### src/rtl/sub16_pkg.sv
// Shared types and sizing for the nibble-serial 16-bit subtractor.
// Latency: n/a (types only).
// Backpressure: n/a (types only).
package sub16_pkg;

    typedef enum logic [1:0] {
        IDLE = 2'd0,
        RUN  = 2'd1,
        DONE = 2'd2
    } state_t;

    localparam int NIBBLES = 4;
    localparam int NIB_W   = 4;
    localparam int CNT_W   = 2;
    localparam int DATA_W  = NIBBLES * NIB_W;

endpackage

### src/rtl/sub16_serial_if.sv
// Operand/result bundle for sub16_serial; master drives operands, slave returns the result.
// Latency: n/a (wiring only).
// Backpressure: start is only honoured while busy is low; nothing is queued.
interface sub16_serial_if;
    import sub16_pkg::*;

    logic              start;
    logic [DATA_W-1:0] A;
    logic [DATA_W-1:0] B;
    logic              b_in;
    logic              busy;
    logic              done;
    logic [DATA_W-1:0] D;
    logic              borrow_out;
    logic              overflow;

    modport master (
        output start, A, B, b_in,
        input  busy, done, D, borrow_out, overflow
    );

    modport slave (
        input  start, A, B, b_in,
        output busy, done, D, borrow_out, overflow
    );

endinterface

### src/rtl/adder_4bit.sv
// 4-bit ripple-carry adder slice, purely combinational.
// Latency: 0 cycles.
// Backpressure: none.
module adder_4bit
    import sub16_pkg::*;
(
    input  logic [NIB_W-1:0] a,
    input  logic [NIB_W-1:0] b,
    input  logic             cin,
    output logic [NIB_W-1:0] sum,
    output logic             cout
);

    logic [NIB_W:0] c;

    always_comb begin
        c    = '0;
        sum  = '0;
        c[0] = cin;
        for (int i = 0; i < NIB_W; i++) begin
            sum[i]   = a[i] ^ b[i] ^ c[i];
            c[i+1]   = (a[i] & b[i]) | (c[i] & (a[i] ^ b[i]));
        end
    end

    assign cout = c[NIB_W];

endmodule

### src/rtl/sub16_serial.sv
// D = A - B - b_in, one nibble per clock through a single adder_4bit slice.
// Latency: done pulses 4 edges after the accepting edge; one result per 5 cycles back-to-back.
// Backpressure: start is ignored (not queued) while busy is high.
module sub16_serial
    import sub16_pkg::*;
(
    input  logic          clk,
    input  logic          rst_n,
    sub16_serial_if.slave bus
);

    state_t             state;
    logic [CNT_W-1:0]   cnt;
    logic [DATA_W-1:0]  a_q;
    logic [DATA_W-1:0]  b_q;
    logic [DATA_W-1:0]  d_q;
    logic               brw;
    logic               busy_q;
    logic               done_q;
    logic               bo_q;
    logic               ov_q;

    logic [NIB_W-1:0]   a_nib;
    logic [NIB_W-1:0]   b_nib;
    logic [NIB_W-1:0]   sum;
    logic               cout;
    logic               last_nib;

    // Operand nibble select, LSB nibble first.
    always_comb begin
        a_nib = '0;
        b_nib = '0;
        case (cnt)
            2'd0: begin a_nib = a_q[3:0];   b_nib = b_q[3:0];   end
            2'd1: begin a_nib = a_q[7:4];   b_nib = b_q[7:4];   end
            2'd2: begin a_nib = a_q[11:8];  b_nib = b_q[11:8];  end
            2'd3: begin a_nib = a_q[15:12]; b_nib = b_q[15:12]; end
            default: begin a_nib = '0; b_nib = '0; end
        endcase
    end

    // Subtraction as A + ~B + ~borrow; carry-out low means a borrow was taken.
    adder_4bit u_adder (
        .a    (a_nib),
        .b    (~b_nib),
        .cin  (~brw),
        .sum  (sum),
        .cout (cout)
    );

    assign last_nib = (cnt == CNT_W'(NIBBLES - 1));

    always_ff @(posedge clk or negedge rst_n) begin
        if (!rst_n) begin
            state  <= IDLE;
            cnt    <= '0;
            a_q    <= '0;
            b_q    <= '0;
            d_q    <= '0;
            brw    <= 1'b0;
            busy_q <= 1'b0;
            done_q <= 1'b0;
            bo_q   <= 1'b0;
            ov_q   <= 1'b0;
        end else begin
            done_q <= 1'b0;
            case (state)
                IDLE, DONE: begin
                    if (bus.start) begin
                        a_q    <= bus.A;
                        b_q    <= bus.B;
                        brw    <= bus.b_in;
                        cnt    <= '0;
                        state  <= RUN;
                        busy_q <= 1'b1;
                    end else begin
                        state  <= IDLE;
                        busy_q <= 1'b0;
                    end
                end
                RUN: begin
                    for (int i = 0; i < NIBBLES; i++) begin
                        if (cnt == CNT_W'(i)) begin
                            d_q[i*NIB_W +: NIB_W] <= sum;
                        end
                    end
                    brw <= ~cout;
                    cnt <= cnt + 1'b1;
                    if (last_nib) begin
                        state  <= DONE;
                        busy_q <= 1'b0;
                        done_q <= 1'b1;
                        bo_q   <= ~cout;
                        ov_q   <= (a_q[DATA_W-1] ^ b_q[DATA_W-1]) & (sum[NIB_W-1] ^ a_q[DATA_W-1]);
                    end
                end
                default: begin
                    state  <= IDLE;
                    busy_q <= 1'b0;
                end
            endcase
        end
    end

    assign bus.busy       = busy_q;
    assign bus.done       = done_q;
    assign bus.D          = d_q;
    assign bus.borrow_out = bo_q;
    assign bus.overflow   = ov_q;

endmodule

### src/flat_wrapper.sv
// flat-port wrapper written by rule: the top's interface ports become plain ports
module sub16_serial_flat import sub16_pkg::*;
  (clk, rst_n, bus_start, bus_A, bus_B, bus_b_in, bus_busy, bus_done, bus_D, bus_borrow_out, bus_overflow);
  sub16_serial_if bus_i ();
  input  logic clk;
  input  logic rst_n;
  input wire logic [$bits(bus_i.start)-1:0] bus_start;
  input wire logic [$bits(bus_i.A)-1:0] bus_A;
  input wire logic [$bits(bus_i.B)-1:0] bus_B;
  input wire logic [$bits(bus_i.b_in)-1:0] bus_b_in;
  output wire logic [$bits(bus_i.busy)-1:0] bus_busy;
  output wire logic [$bits(bus_i.done)-1:0] bus_done;
  output wire logic [$bits(bus_i.D)-1:0] bus_D;
  output wire logic [$bits(bus_i.borrow_out)-1:0] bus_borrow_out;
  output wire logic [$bits(bus_i.overflow)-1:0] bus_overflow;
  assign bus_i.start = bus_start;
  assign bus_i.A = bus_A;
  assign bus_i.B = bus_B;
  assign bus_i.b_in = bus_b_in;
  assign bus_busy = bus_i.busy;
  assign bus_done = bus_i.done;
  assign bus_D = bus_i.D;
  assign bus_borrow_out = bus_i.borrow_out;
  assign bus_overflow = bus_i.overflow;
  sub16_serial u_core (.clk(clk), .rst_n(rst_n), .bus(bus_i));
endmodule
### config.mk
export PLATFORM = ihp-sg13g2
export DESIGN_NAME = sub16_serial_flat
export DESIGN_NICKNAME = d
export VERILOG_FILES = /design/src/rtl/sub16_pkg.sv /design/src/rtl/sub16_serial_if.sv /design/src/rtl/adder_4bit.sv /design/src/rtl/sub16_serial.sv /design/src/flat_wrapper.sv
export SDC_FILE = /design/constraint.sdc
export NUM_CORES = 1
export LEC_CHECK = 0
export BUFFER_PORTS_ARGS = -buffer_cell sg13g2_buf_1
export CORE_MARGIN = 24
export CORE_UTILIZATION = 54
export CTS_CLUSTER_DIAMETER = 60
export CTS_CLUSTER_SIZE = 8
export DETAILED_ROUTE_END_ITERATION = 6
export GPL_ROUTABILITY_DRIVEN = 0
export HOLD_SLACK_MARGIN = 0.15
export PLACE_DENSITY = 0.87
export SETUP_SLACK_MARGIN = 0.15
export SYNTH_ARGS = -nofsm -noshare
export SYNTH_HDL_FRONTEND = slang
export SYNTH_HIERARCHICAL = 1
export SYNTH_SLANG_ARGS = --single-unit
### constraint.sdc
create_clock -name clk -period 2.1 [get_ports clk]
set_clock_uncertainty 0.2 [all_clocks]
set_input_delay 0.315 -clock clk [delete_from_list [all_inputs] [get_ports clk]]
set_output_delay 0.315 -clock clk [all_outputs]
set_load 0.05 [all_outputs]
# After elaboration in Yosys (flattened, before gate mapping)
# Index checks and enable logic that the tools add are counted.
# op_classes
n_addsub	1
n_eq_ne	7
mux	14
bitwise	26
n_reduce_logical	10
# op_table
op	count
one-hot mux 4 bit (4 select lines)	2
AND reduction 2 bit	6
bitwise XOR 1 bit	10
AND 1 bit	9
one-hot mux 2 bit (2 select lines)	2
equality test 2 bit, second input constant	3
2-to-1 mux 1 bit	6
equality test 2 x 1 -> 1 bit, second input constant	2
zero test 2 bit	2
2-to-1 mux 2 bit	2
NOT 4 bit	1
bitwise OR 1 bit	4
one-hot mux 1 bit (2 select lines)	2
adder 2 x 1 -> 2 bit, second input constant	1
!= test 2 x 1 -> 1 bit, second input constant	1
!= test 2 bit, second input constant	1
NOT 1 bit	2
nonzero test 2 bit	1
OR reduction 2 bit	1
# totals
register_bits	57
input_bits	36
out_inout_bits	20

# Logic depth before layout (Yosys ltp)
# Gate-level depths: netlist of the first run.
# logic_depth
depth_word	14
depth_mapped	12

# Hierarchy
# The synthesis of the first run kept the hierarchy.
# by_module_without_submodules
mod	n_inst	cells_each	area_per_inst_um2	seq_area_each_um2
sub16_serial	1	154	4352.7	2743.4
adder_4bit	1	22	239.5	0.0

# Least setup slack after synthesis of the first run
# Ideal clock, no wire load.
# synth_path
path_type	flip-flop to flip-flop
from	register u_core.cnt[0]
to	register u_core.ov_q (netlist: u_core/bus.overflow)
setup_ns	0.118
t_arrival_ns	1.467
required_time_ns	1.782
slack_ns	0.315
path_stages_with_launch	12
path_buffers	2
period_less_slack_ns	1.785
path_cell_list	dfrbpq_1 -> buf_8 -> buf_4 -> mux4_1 -> a22oi_1 -> a21oi_2 -> o21ai_1 -> nand2_1 -> xnor2_1 -> nand3b_1 -> o21ai_1 -> mux2_1
# synth_between
word_cells_on_any_way	24
# synth_lines
item	line	text
start, declared	sub16_serial.sv:13	logic [CNT_W-1:0] cnt;
start signal, assigned	sub16_serial.sv:88	cnt <= cnt + 1'b1;
equality test 2 bit, or another cell as far along	sub16_serial.sv:33	case (cnt)
one-hot mux 4 bit (4 select lines) *	sub16_serial.sv:33	
named net u_core.a_nib[1]	sub16_serial.sv:23	logic [NIB_W-1:0] a_nib;
bitwise XOR 1 bit	adder_4bit.sv:22	c[i+1] = (a[i] & b[i]) | (c[i] & (a[i] ^ b[i]));
AND 1 bit	adder_4bit.sv:22	
bitwise OR 1 bit *	adder_4bit.sv:22	
AND 1 bit *	adder_4bit.sv:22	
bitwise OR 1 bit *	adder_4bit.sv:22	
bitwise XOR 1 bit *	adder_4bit.sv:21	sum[i] = a[i] ^ b[i] ^ c[i];
named net u_core.sum[3]	sub16_serial.sv:25	logic [NIB_W-1:0] sum;
bitwise XOR 1 bit *	sub16_serial.sv:94	ov_q <= (a_q[DATA_W-1] ^ b_q[DATA_W-1]) & (sum[NIB_W-1] ^ a_q[DATA_W-1]);
AND 1 bit *	sub16_serial.sv:94	
end signal, assigned	sub16_serial.sv:94	
end, declared	sub16_serial.sv:21	logic ov_q;
# The timed path passes the listed nets; every way through them passes the cells marked *.
# A chain may end at the register's enable or synchronous reset.

# Final worst setup path of the first run
# layout_path
from	register u_core.cnt[1]
to	register u_core.ov_q (netlist: u_core/bus.overflow)
# The elaborated chain is that of the path after synthesis.

==> results.cfg, run 1 <==
[status]
outcome = completed

[timing]
worst_pin_slew_ns = 0.395
max_freq_mhz = 537
fanout_violations = 0
fin_crit_sh_pct = 88.7
post-route-min-period_ns = 1.86
slew_headroom_pct = 84.2
final_hold_viol_count = 0
finalSetupTns_ns = 0
drv_slew = 0
rsz0062_at_grt = no
finalSetupViolations = 0

[routing]
route.final.wire_length_um = 10600
drtPass1Iterations = 4
drt_iter0_drc = 152
wl_per_cell_um = 31.3
drc = 0
viasPerCell = 6.12
ant_nets = 0
vias = 2074

[final_layout]
area_growth_pct = 41.6
drive_above_1_share_pct = 5.60
nFillCells = 270
final_nets = 377
n_antenna_cell = 0

[critical_path]
cp-endpoint = u_core/bus.overflow$_DFFE_PN0P_
reg2reg_slack_ns = 0.24
reg2reg_depth = 11
start_kind = register
cp_cell_sequence = buf_1 > mux4_1 > a22oi_1 > a21oi_2 > o21ai_1 > nand2_1 > xnor2_1 > buf_2 > nand3b_1 > o21ai_1 > mux2_1
end_kind = register
cp_max_fo = 8
crit_path_start = u_core/cnt[1]$_DFFE_PN0P_
path_class = register to register
rr_startpoint = u_core/cnt[1]$_DFFE_PN0P_
worstPathArrival_ns = 1.78
required_ns = 2.02
cp_common_cell = o21ai_1
cpPeakStageDelay_ns = 0.25
worst_path_max_delay_cell = dfrbpq_2
worstReg2RegEnd = u_core/bus.overflow$_DFFE_PN0P_

[die]
io_pins = 56
start_util_pct = 57.3
taps = 0
die_w_um = 140
core_um2 = 8010
std_cell_rows = 23
die_y_um = 140
die_area_um2 = 19700

[grt]
antenna_found_initial = 0
grt_first_pass_wirelength_um = 16300
metal4_usage_pct = 0.141
use_metal3_pct = 10.6
metal2_usage_pct = 21.3
grt_pass1_vias = 2141
grt_max_degree = 9
gr-usage-all-layers_pct = 7.68
grt.overflow.total = 0
busiest_layer = Metal2

[clock_network]
cts_tree = done
cts_buffers = 9
cts.sinks = 56
ctsLongestPathBuffers = 2
cts_max_level = 3
clk_pin_slew_ns = 0.05
root_buffer = buf_4
clkLatencyLatePin_ns = 0.24

[yosys]
synth_top_cell_by_area = dfrbpq_1
synth_nets = 212
synth_warnings = 5
synth_common_cells = 56 x dfrbpq_1, 51 x mux2_1, 8 x inv_1, 8 x mux4_1, 8 x xnor2_1
netlist_area_um2 = 4590
avgSynthCellArea_um2 = 26.1
synth_top_area_share_pct = 59.7
ys_types = 25
yosysSeqAreaShare_pct = 59.7
yosys.cell_count.top_type = dfrbpq_1
synth_seq_cells = 56
synth.area.top_cells = dfrbpq_1 60%, mux2_1 20%, mux4_1 6.6%, xnor2_1 2.5%, a21oi_1 1.2%
syn_inst = 176
synthFlopType = dfrbpq_1

[worst_hold_path]
holdCritPathClass = register to register

[placed_design]
port_buffers = 55
hpwl_um = 6200

[flow_run]
drv_cap = 0
-- per-layer routing --
metal   vias up  share of wire (%)  wire length, um
Metal5        -                  0                0
Metal4        0                4.3              459
Metal3       73                 39             4190
Metal2      992                 56             5960
Metal1     1009                  -                -
-- state kept, by name, indices dropped and copies added (netlist names) --
register / count
u_core/bus.done: 1
u_core/bus.D: 16
u_core/cnt: 2
u_core/bus.overflow: 1
u_core/b_q: 16
u_core/brw: 1
u_core/bus.borrow_out: 1
u_core/state: 2
u_core/a_q: 16
-- critical path: cells and delay by family, from the launching register on --
kind	cells	cell delay, ns
AOI/OAI and AO/OA	4	0.45
muxes	2	0.32
buffers and inverters	2	0.27
DFF	1	0.25
and+or+nand+nor	2	0.17
xor gates and xnor gates	1	0.09
-- layout by cell type (no fill, tap or decap) --
cell type      Yosys  routed
nor2_1             5       5
nor2b_1            1       1
nand2_2            1       1
dfrbpq_2           0       2
nor4_2             1       1
nand2_1            5       5
a21o_1             1       1
a22oi_1            1       1
xnor2_1            8       8
mux2_1            51      51
dfrbpq_1          56      54
nand3_1            1       1
nor3_1             1       1
nor3_2             1       1
buf_4              2       9
buf_8              1       1
nor2b_2            1       1
a21oi_2            1       1
a21oi_1            6       6
nand3b_1           2       2
buf_2              5       2
mux4_1             8       8
buf_1              0      84
o21ai_1            6       6
dlygate4sd3_1      0      75
inv_1              8       8
nand2b_1           2       2
or2_1              1       1
-- final cells by class --
type | instances | area, um2 | area share, %
Sequential cell | 56 | 2750 | 42.2
Inverter | 8 | 43.5 | 0.669
Timing Repair Buffer | 162 | 1880 | 28.8
Multi-Input combinational cell | 104 | 1710 | 26.2
Clock buffer | 9 | 131 | 2.01
-- per-stage QoR --
step	util, %	setup WS, ns	cells	hold slack (ns)	area, um2
6_report	81.2	0.237	339	0.148	6500
3_3_place_gp	63.3	0.288	245	0.107	5070
3_5_place_dp	63.3	0.199	245	0.108	5070
5_1_grt	81.2	0.0973	339	0.155	6500
2_1_floorplan	-	0.315	176	0.0890	4590
4_1_cts	80.2	0.183	329	0.151	6430
-- kinds of logic (layout without fill, tap and decap cells) --
| group | Yosys count | count (layout) | synth area share (%) |
|---|---|---|---|
| mux | 59 | 59 | 26.8 |
| simple gates | 22 | 22 | 4.66 |
| xor+xnor | 8 | 8 | 2.53 |
| flops | 56 | 56 | 59.7 |
| compound gates | 15 | 15 | 3.20 |
| buf+inv | 16 | 179 | 3.08 |
-- worst min-delay path by stage --
stage / start / to / slack, ns / cells after the start
after floorplan: u_core/cnt[1]$_DFFE_PN0P_ / u_core/state[1]$_DFFE_PN0P_ / 0.09 / 2
after global placement: u_core/bus.D[14]$_DFFE_PN0P_ / u_core/bus.D[14]$_DFFE_PN0P_ / 0.11 / 1
after detailed placement: u_core/bus.D[9]$_DFFE_PN0P_ / u_core/bus.D[9]$_DFFE_PN0P_ / 0.11 / 1
after CTS: u_core/a_q[13]$_DFFE_PN0P_ / u_core/a_q[13]$_DFFE_PN0P_ / 0.15 / 1
after global routing: rst_n / u_core/b_q[9]$_DFFE_PN0P_ / 0.16 / 1
final: u_core/bus.D[12]$_DFFE_PN0P_ / u_core/bus.D[12]$_DFFE_PN0P_ / 0.15 / 1
-- timing repair --
action,CTS,global route
hold buffers,75,0
endpoints found under the setup margin,0,5
setup buffers,0,10
gates resized for setup,0,2
endpoints found under the hold margin,49,0
Power of run 1 is not shown: default switching activity piles up to over one toggle a cycle in this logic, so the estimate is an artifact.
==> run 2, diff against run 1 <==
--- a/config.mk
+++ b/config.mk
@@ -7,13 +7,13 @@
 export LEC_CHECK = 0
 export BUFFER_PORTS_ARGS = -buffer_cell sg13g2_buf_1
 export CORE_MARGIN = 24
-export CORE_UTILIZATION = 54
+export CORE_UTILIZATION = 30
 export CTS_CLUSTER_DIAMETER = 60
 export CTS_CLUSTER_SIZE = 8
 export DETAILED_ROUTE_END_ITERATION = 6
 export GPL_ROUTABILITY_DRIVEN = 0
 export HOLD_SLACK_MARGIN = 0.15
-export PLACE_DENSITY = 0.87
+export PLACE_DENSITY = 0.55
 export SETUP_SLACK_MARGIN = 0.15
 export SYNTH_ARGS = -nofsm -noshare
 export SYNTH_HDL_FRONTEND = slang
==> run 2 against run 1 <==
Effect of this change:
- die area increased by 50%
- final area increased by 0.59%
- critical endpoint unchanged
- count of clock-buffer cells in the layout is the same
- first-iteration DRC count is 52% lower
- wire length decreased by 15%
- sequential share of layout area fell by 0.25 points
- fmax increased by 3.0%
- critical path depth shrank 1
- final cell count decreased by 0.59%
- critical path type unchanged
==> results.cfg, run 2 (same netlist as run 1, synthesis figures left out) <==
[routing]
vias = 1802
drtPass1Iterations = 4
drc = 0
ant_nets = 0
viasPerCell = 5.35
route.final.wire_length_um = 8980
wl_per_cell_um = 26.7
drt_iter0_drc = 73

[placed_design]
port_buffers = 55
hpwl_um = 6550

[timing]
fin_crit_sh_pct = 86.1
slew_headroom_pct = 83.1
drv_slew = 0
final_hold_viol_count = 0
rsz0062_at_grt = no
max_freq_mhz = 553
post-route-min-period_ns = 1.81
finalSetupTns_ns = 0
finalSetupViolations = 0
worst_pin_slew_ns = 0.423
fanout_violations = 0

[clock_network]
cts_buffers = 9
clk_pin_slew_ns = 0.05
cts.sinks = 56
root_buffer = buf_4
cts_tree = done
cts_max_level = 3
ctsLongestPathBuffers = 2
clkLatencyLatePin_ns = 0.23

[grt]
antenna_found_initial = 0
grt.overflow.total = 0
metal4_usage_pct = 0
grt_pass1_vias = 2126
grt_max_degree = 9
grt_first_pass_wirelength_um = 13900
metal2_usage_pct = 9.84
gr-usage-all-layers_pct = 4.31
use_metal3_pct = 7.61
busiest_layer = Metal2

[die]
core_um2 = 14900
std_cell_rows = 32
die_area_um2 = 29500
taps = 0
die_w_um = 172
start_util_pct = 30.8
io_pins = 56
die_y_um = 172

[final_layout]
area_growth_pct = 42.5
layout_commonest_cell = dlygate4sd3_1
nFillCells = 880
layout_common_cells = 81 x dlygate4sd3_1, 77 x buf_1, 54 x dfrbpq_1, 51 x mux2_1, 9 x buf_4
drive_above_1_share_pct = 5.34
final_nets = 375
n_antenna_cell = 0

[worst_hold_path]
holdCritPathClass = register to register

[critical_path]
worstPathArrival_ns = 1.73
cp_max_fo = 7
end_kind = register
start_kind = register
path_class = register to register
required_ns = 2.02

[flow_run]
drv_cap = 0

[status]
outcome = completed
[run 2: final timing paths]
path / startpoint / to / slack (ns) / depth (start not counted)
max in group asynchronous: rst_n / u_core/b_q[6]$_DFFE_PN0P_ / 1.01 / 3
worst max-delay path: u_core/cnt[0]$_DFFE_PN0P_ / u_core/bus.overflow$_DFFE_PN0P_ / 0.29 / 10
worst min-delay path: u_core/a_q[15]$_DFFE_PN0P_ / u_core/a_q[15]$_DFFE_PN0P_ / 0.15 / 1
min in group asynchronous: rst_n / u_core/cnt[0]$_DFFE_PN0P_ / 0.20 / 1
worst min register to register: u_core/a_q[15]$_DFFE_PN0P_ / u_core/a_q[15]$_DFFE_PN0P_ / 0.15 / 1
worst max register to register: u_core/cnt[0]$_DFFE_PN0P_ / u_core/bus.overflow$_DFFE_PN0P_ / 0.29 / 10
[run 2: worst max-delay path: stages, from the launching register on]
cell      delay (ns)
dfrbpq_2        0.28
mux4_1          0.19
inv_1           0.08
o21ai_1         0.15
a21oi_2         0.13
o21ai_1         0.11
nand2_1         0.09
xnor2_1         0.18
nand3b_1        0.12
o21ai_1         0.06
mux2_1          0.11
[run 2: cell type report]
| type | instances | area, um2 | share of cell area, % |
|---|---|---|---|
| inverter | 8 | 43.5 | 0.666 |
| multi-input combinational | 104 | 1710 | 26.1 |
| sequential | 56 | 2750 | 42.0 |
| timing repair buffer | 160 | 1910 | 29.3 |
| clock buffer | 9 | 131 | 2.00 |
[run 2: repair_timing]
action,in CTS,in global routing
endpoints found under the setup margin,1,1
gates resized for setup,1,1
cloned,0,0
hold buffers,81,0
hold endpoints to repair,51,0
setup buffers,0,3
pin swaps,0,1
[run 2: routing by layer]
| metal | share of wire, % | wire length, um |
|---|---|---|
| Metal2 | 51 | 4550 |
| Metal3 | 49 | 4370 |
| Metal4 | 0.66 | 59 |
| Metal5 | 0 | 0 |
[run 2: stage by stage]
stage               cell area (um2)  hold WS [ns]  util (%)  instances  setup WS, ns
CTS                            6520         0.155      43.7        334         0.236
finish                         6540         0.153      43.8        337         0.292
detailed placement             5060         0.109      33.9        244         0.151
global placement               5060         0.107      33.9        244         0.224
floorplan                      4590        0.0890         -        176         0.315
global route                   6540         0.174      43.8        337         0.153
Power of run 2 is left out for the same reason.
==> run 3, diff against run 2 <==
--- a/config.mk
+++ b/config.mk
@@ -8,6 +8,7 @@
 export BUFFER_PORTS_ARGS = -buffer_cell sg13g2_buf_1
 export CORE_MARGIN = 24
 export CORE_UTILIZATION = 30
+export CTS_BUF_LIST = sg13g2_buf_8
 export CTS_CLUSTER_DIAMETER = 60
 export CTS_CLUSTER_SIZE = 8
 export DETAILED_ROUTE_END_ITERATION = 6
==> run 3 against run 2 <==
Effect of this change:
- fmax about the same
- register-to-register slack about the same
- flip-flop and latch count is the same
- via count shrank 0.33%
- count of clock-buffer cells in the layout did not move
- non-clock buffer count unchanged
==> results.cfg, run 3 (same netlist as run 1, synthesis figures left out) <==
[critical_path]
end_kind = register
worst_path_max_delay_cell = dfrbpq_2
cp_common_cell = o21ai_1
worstPathArrival_ns = 1.67
critPathBufInv = 1
cp_cell_sequence = mux4_1 > inv_1 > o21ai_1 > a21oi_2 > o21ai_1 > nand2_1 > xnor2_1 > nand3b_1 > o21ai_1 > mux2_1
cp_top_family = compound AO/OA/AOI/OAI gates
cpPeakStageDelay_ns = 0.28
cp_max_fo = 7
path_class = register to register
start_kind = register
required_ns = 1.96

[routing]
drt_iter0_drc = 49
ant_nets = 0
wl_per_cell_um = 27.0
viasPerCell = 5.33
route.final.wire_length_um = 9080
wl_metal2_um = 4600
metal4_length_um = 33
drc = 0
drtPass1Iterations = 4
wl_metal3_um = 4450
vias = 1796

[final_layout]
design_area_um2 = 6630
layout_common_cells = 81 x dlygate4sd3_1, 77 x buf_1, 54 x dfrbpq_1, 51 x mux2_1, 10 x buf_8
layout_commonest_cell = dlygate4sd3_1
multi_input_area_um2 = 1710
seq_area_um2 = 2750
n_antenna_cell = 0
final_nets = 375
drive_above_1_share_pct = 5.64
instances_no_fill = 337
area_growth_pct = 44.3
nFillCells = 868

[die]
io_pins = 56
die_w_um = 172
taps = 0
start_util_pct = 30.8
die_y_um = 172
die_area_um2 = 29500
core_um2 = 14900
std_cell_rows = 32

[clock_network]
cts.sinks = 56
cts_buffers = 9
root_buffer = buf_8
clkLatencyLatePin_ns = 0.18
cts_tree = done
clk_pin_slew_ns = 0.03
cts_max_level = 3
ctsLongestPathBuffers = 2

[placed_design]
dpl_cell_area_um2 = 5060
dp_cells = 244
hpwl_um = 6550
port_buffers = 55

[timing]
worst_pin_slew_ns = 0.371
post-route-min-period_ns = 1.81
finalSetupViolations = 0
slew_headroom_pct = 85.2
max_freq_mhz = 553
fanout_violations = 0
fin_crit_sh_pct = 86.1
rsz0062_at_grt = no
final_hold_viol_count = 0
drv_slew = 0
finalSetupTns_ns = 0

[grt]
grt_max_degree = 9
antenna_found_initial = 0
grt_pass1_vias = 2136
grt.overflow.total = 0
gr-usage-all-layers_pct = 4.32
grt_first_pass_wirelength_um = 14100

[flow_run]
drv_cap = 0

[status]
outcome = completed

[worst_hold_path]
holdCritPathClass = register to register
## run 3: repair_timing
action                                  CTS  global route
setup buffers                             0             3
pin swaps                                 0             1
resized for setup                         1             2
endpoints found under the setup margin    1             2
hold buffers                             81             0
endpoints found under the hold margin    50             0
## run 3: worst paths after layout
check | startpoint | to | slack (ns) | depth (start not counted)
hold / removal | u_core/b_q[15]$_DFFE_PN0P_ | u_core/b_q[15]$_DFFE_PN0P_ | 0.15 | 1
max in group asynchronous | rst_n | u_core/b_q[0]$_DFFE_PN0P_ | 0.95 | 3
setup / recovery | u_core/cnt[0]$_DFFE_PN0P_ | u_core/bus.overflow$_DFFE_PN0P_ | 0.29 | 10
setup reg to reg | u_core/cnt[0]$_DFFE_PN0P_ | u_core/bus.overflow$_DFFE_PN0P_ | 0.29 | 10
min in group asynchronous | rst_n | u_core/a_q[10]$_DFFE_PN0P_ | 0.25 | 1
hold reg to reg | u_core/b_q[15]$_DFFE_PN0P_ | u_core/b_q[15]$_DFFE_PN0P_ | 0.15 | 1
## run 3: metal layers
layer   vias up  track usage, %  part of all wire (%)
Metal1     1005               -                     -
Metal2      787            10.0                    51
Metal3        4            7.52                    49
Metal4        0               0                  0.36
Metal5        -               0                     0
## run 3: area by class of cell
| cell class | instances | share of cell area [%] |
|---|---|---|
| Timing Repair Buffer | 160 | 28.9 |
| Clock buffer | 9 | 3.20 |
| Inverter | 8 | 0.657 |
| Sequential cell | 56 | 41.4 |
| Multi-Input combinational cell | 104 | 25.8 |
## run 3: stage by stage
| stage | utilization (%) | setup WS, ns | hold slack [ns] |
|---|---|---|---|
| global route | 44.4 | 0.158 | 0.183 |
| floorplan | - | 0.315 | 0.0890 |
| detailed placement | 33.9 | 0.151 | 0.109 |
| finish | 44.4 | 0.292 | 0.153 |
| CTS | 44.2 | 0.242 | 0.158 |
| global placement | 33.9 | 0.224 | 0.107 |
Power of run 3 is left out for the same reason.
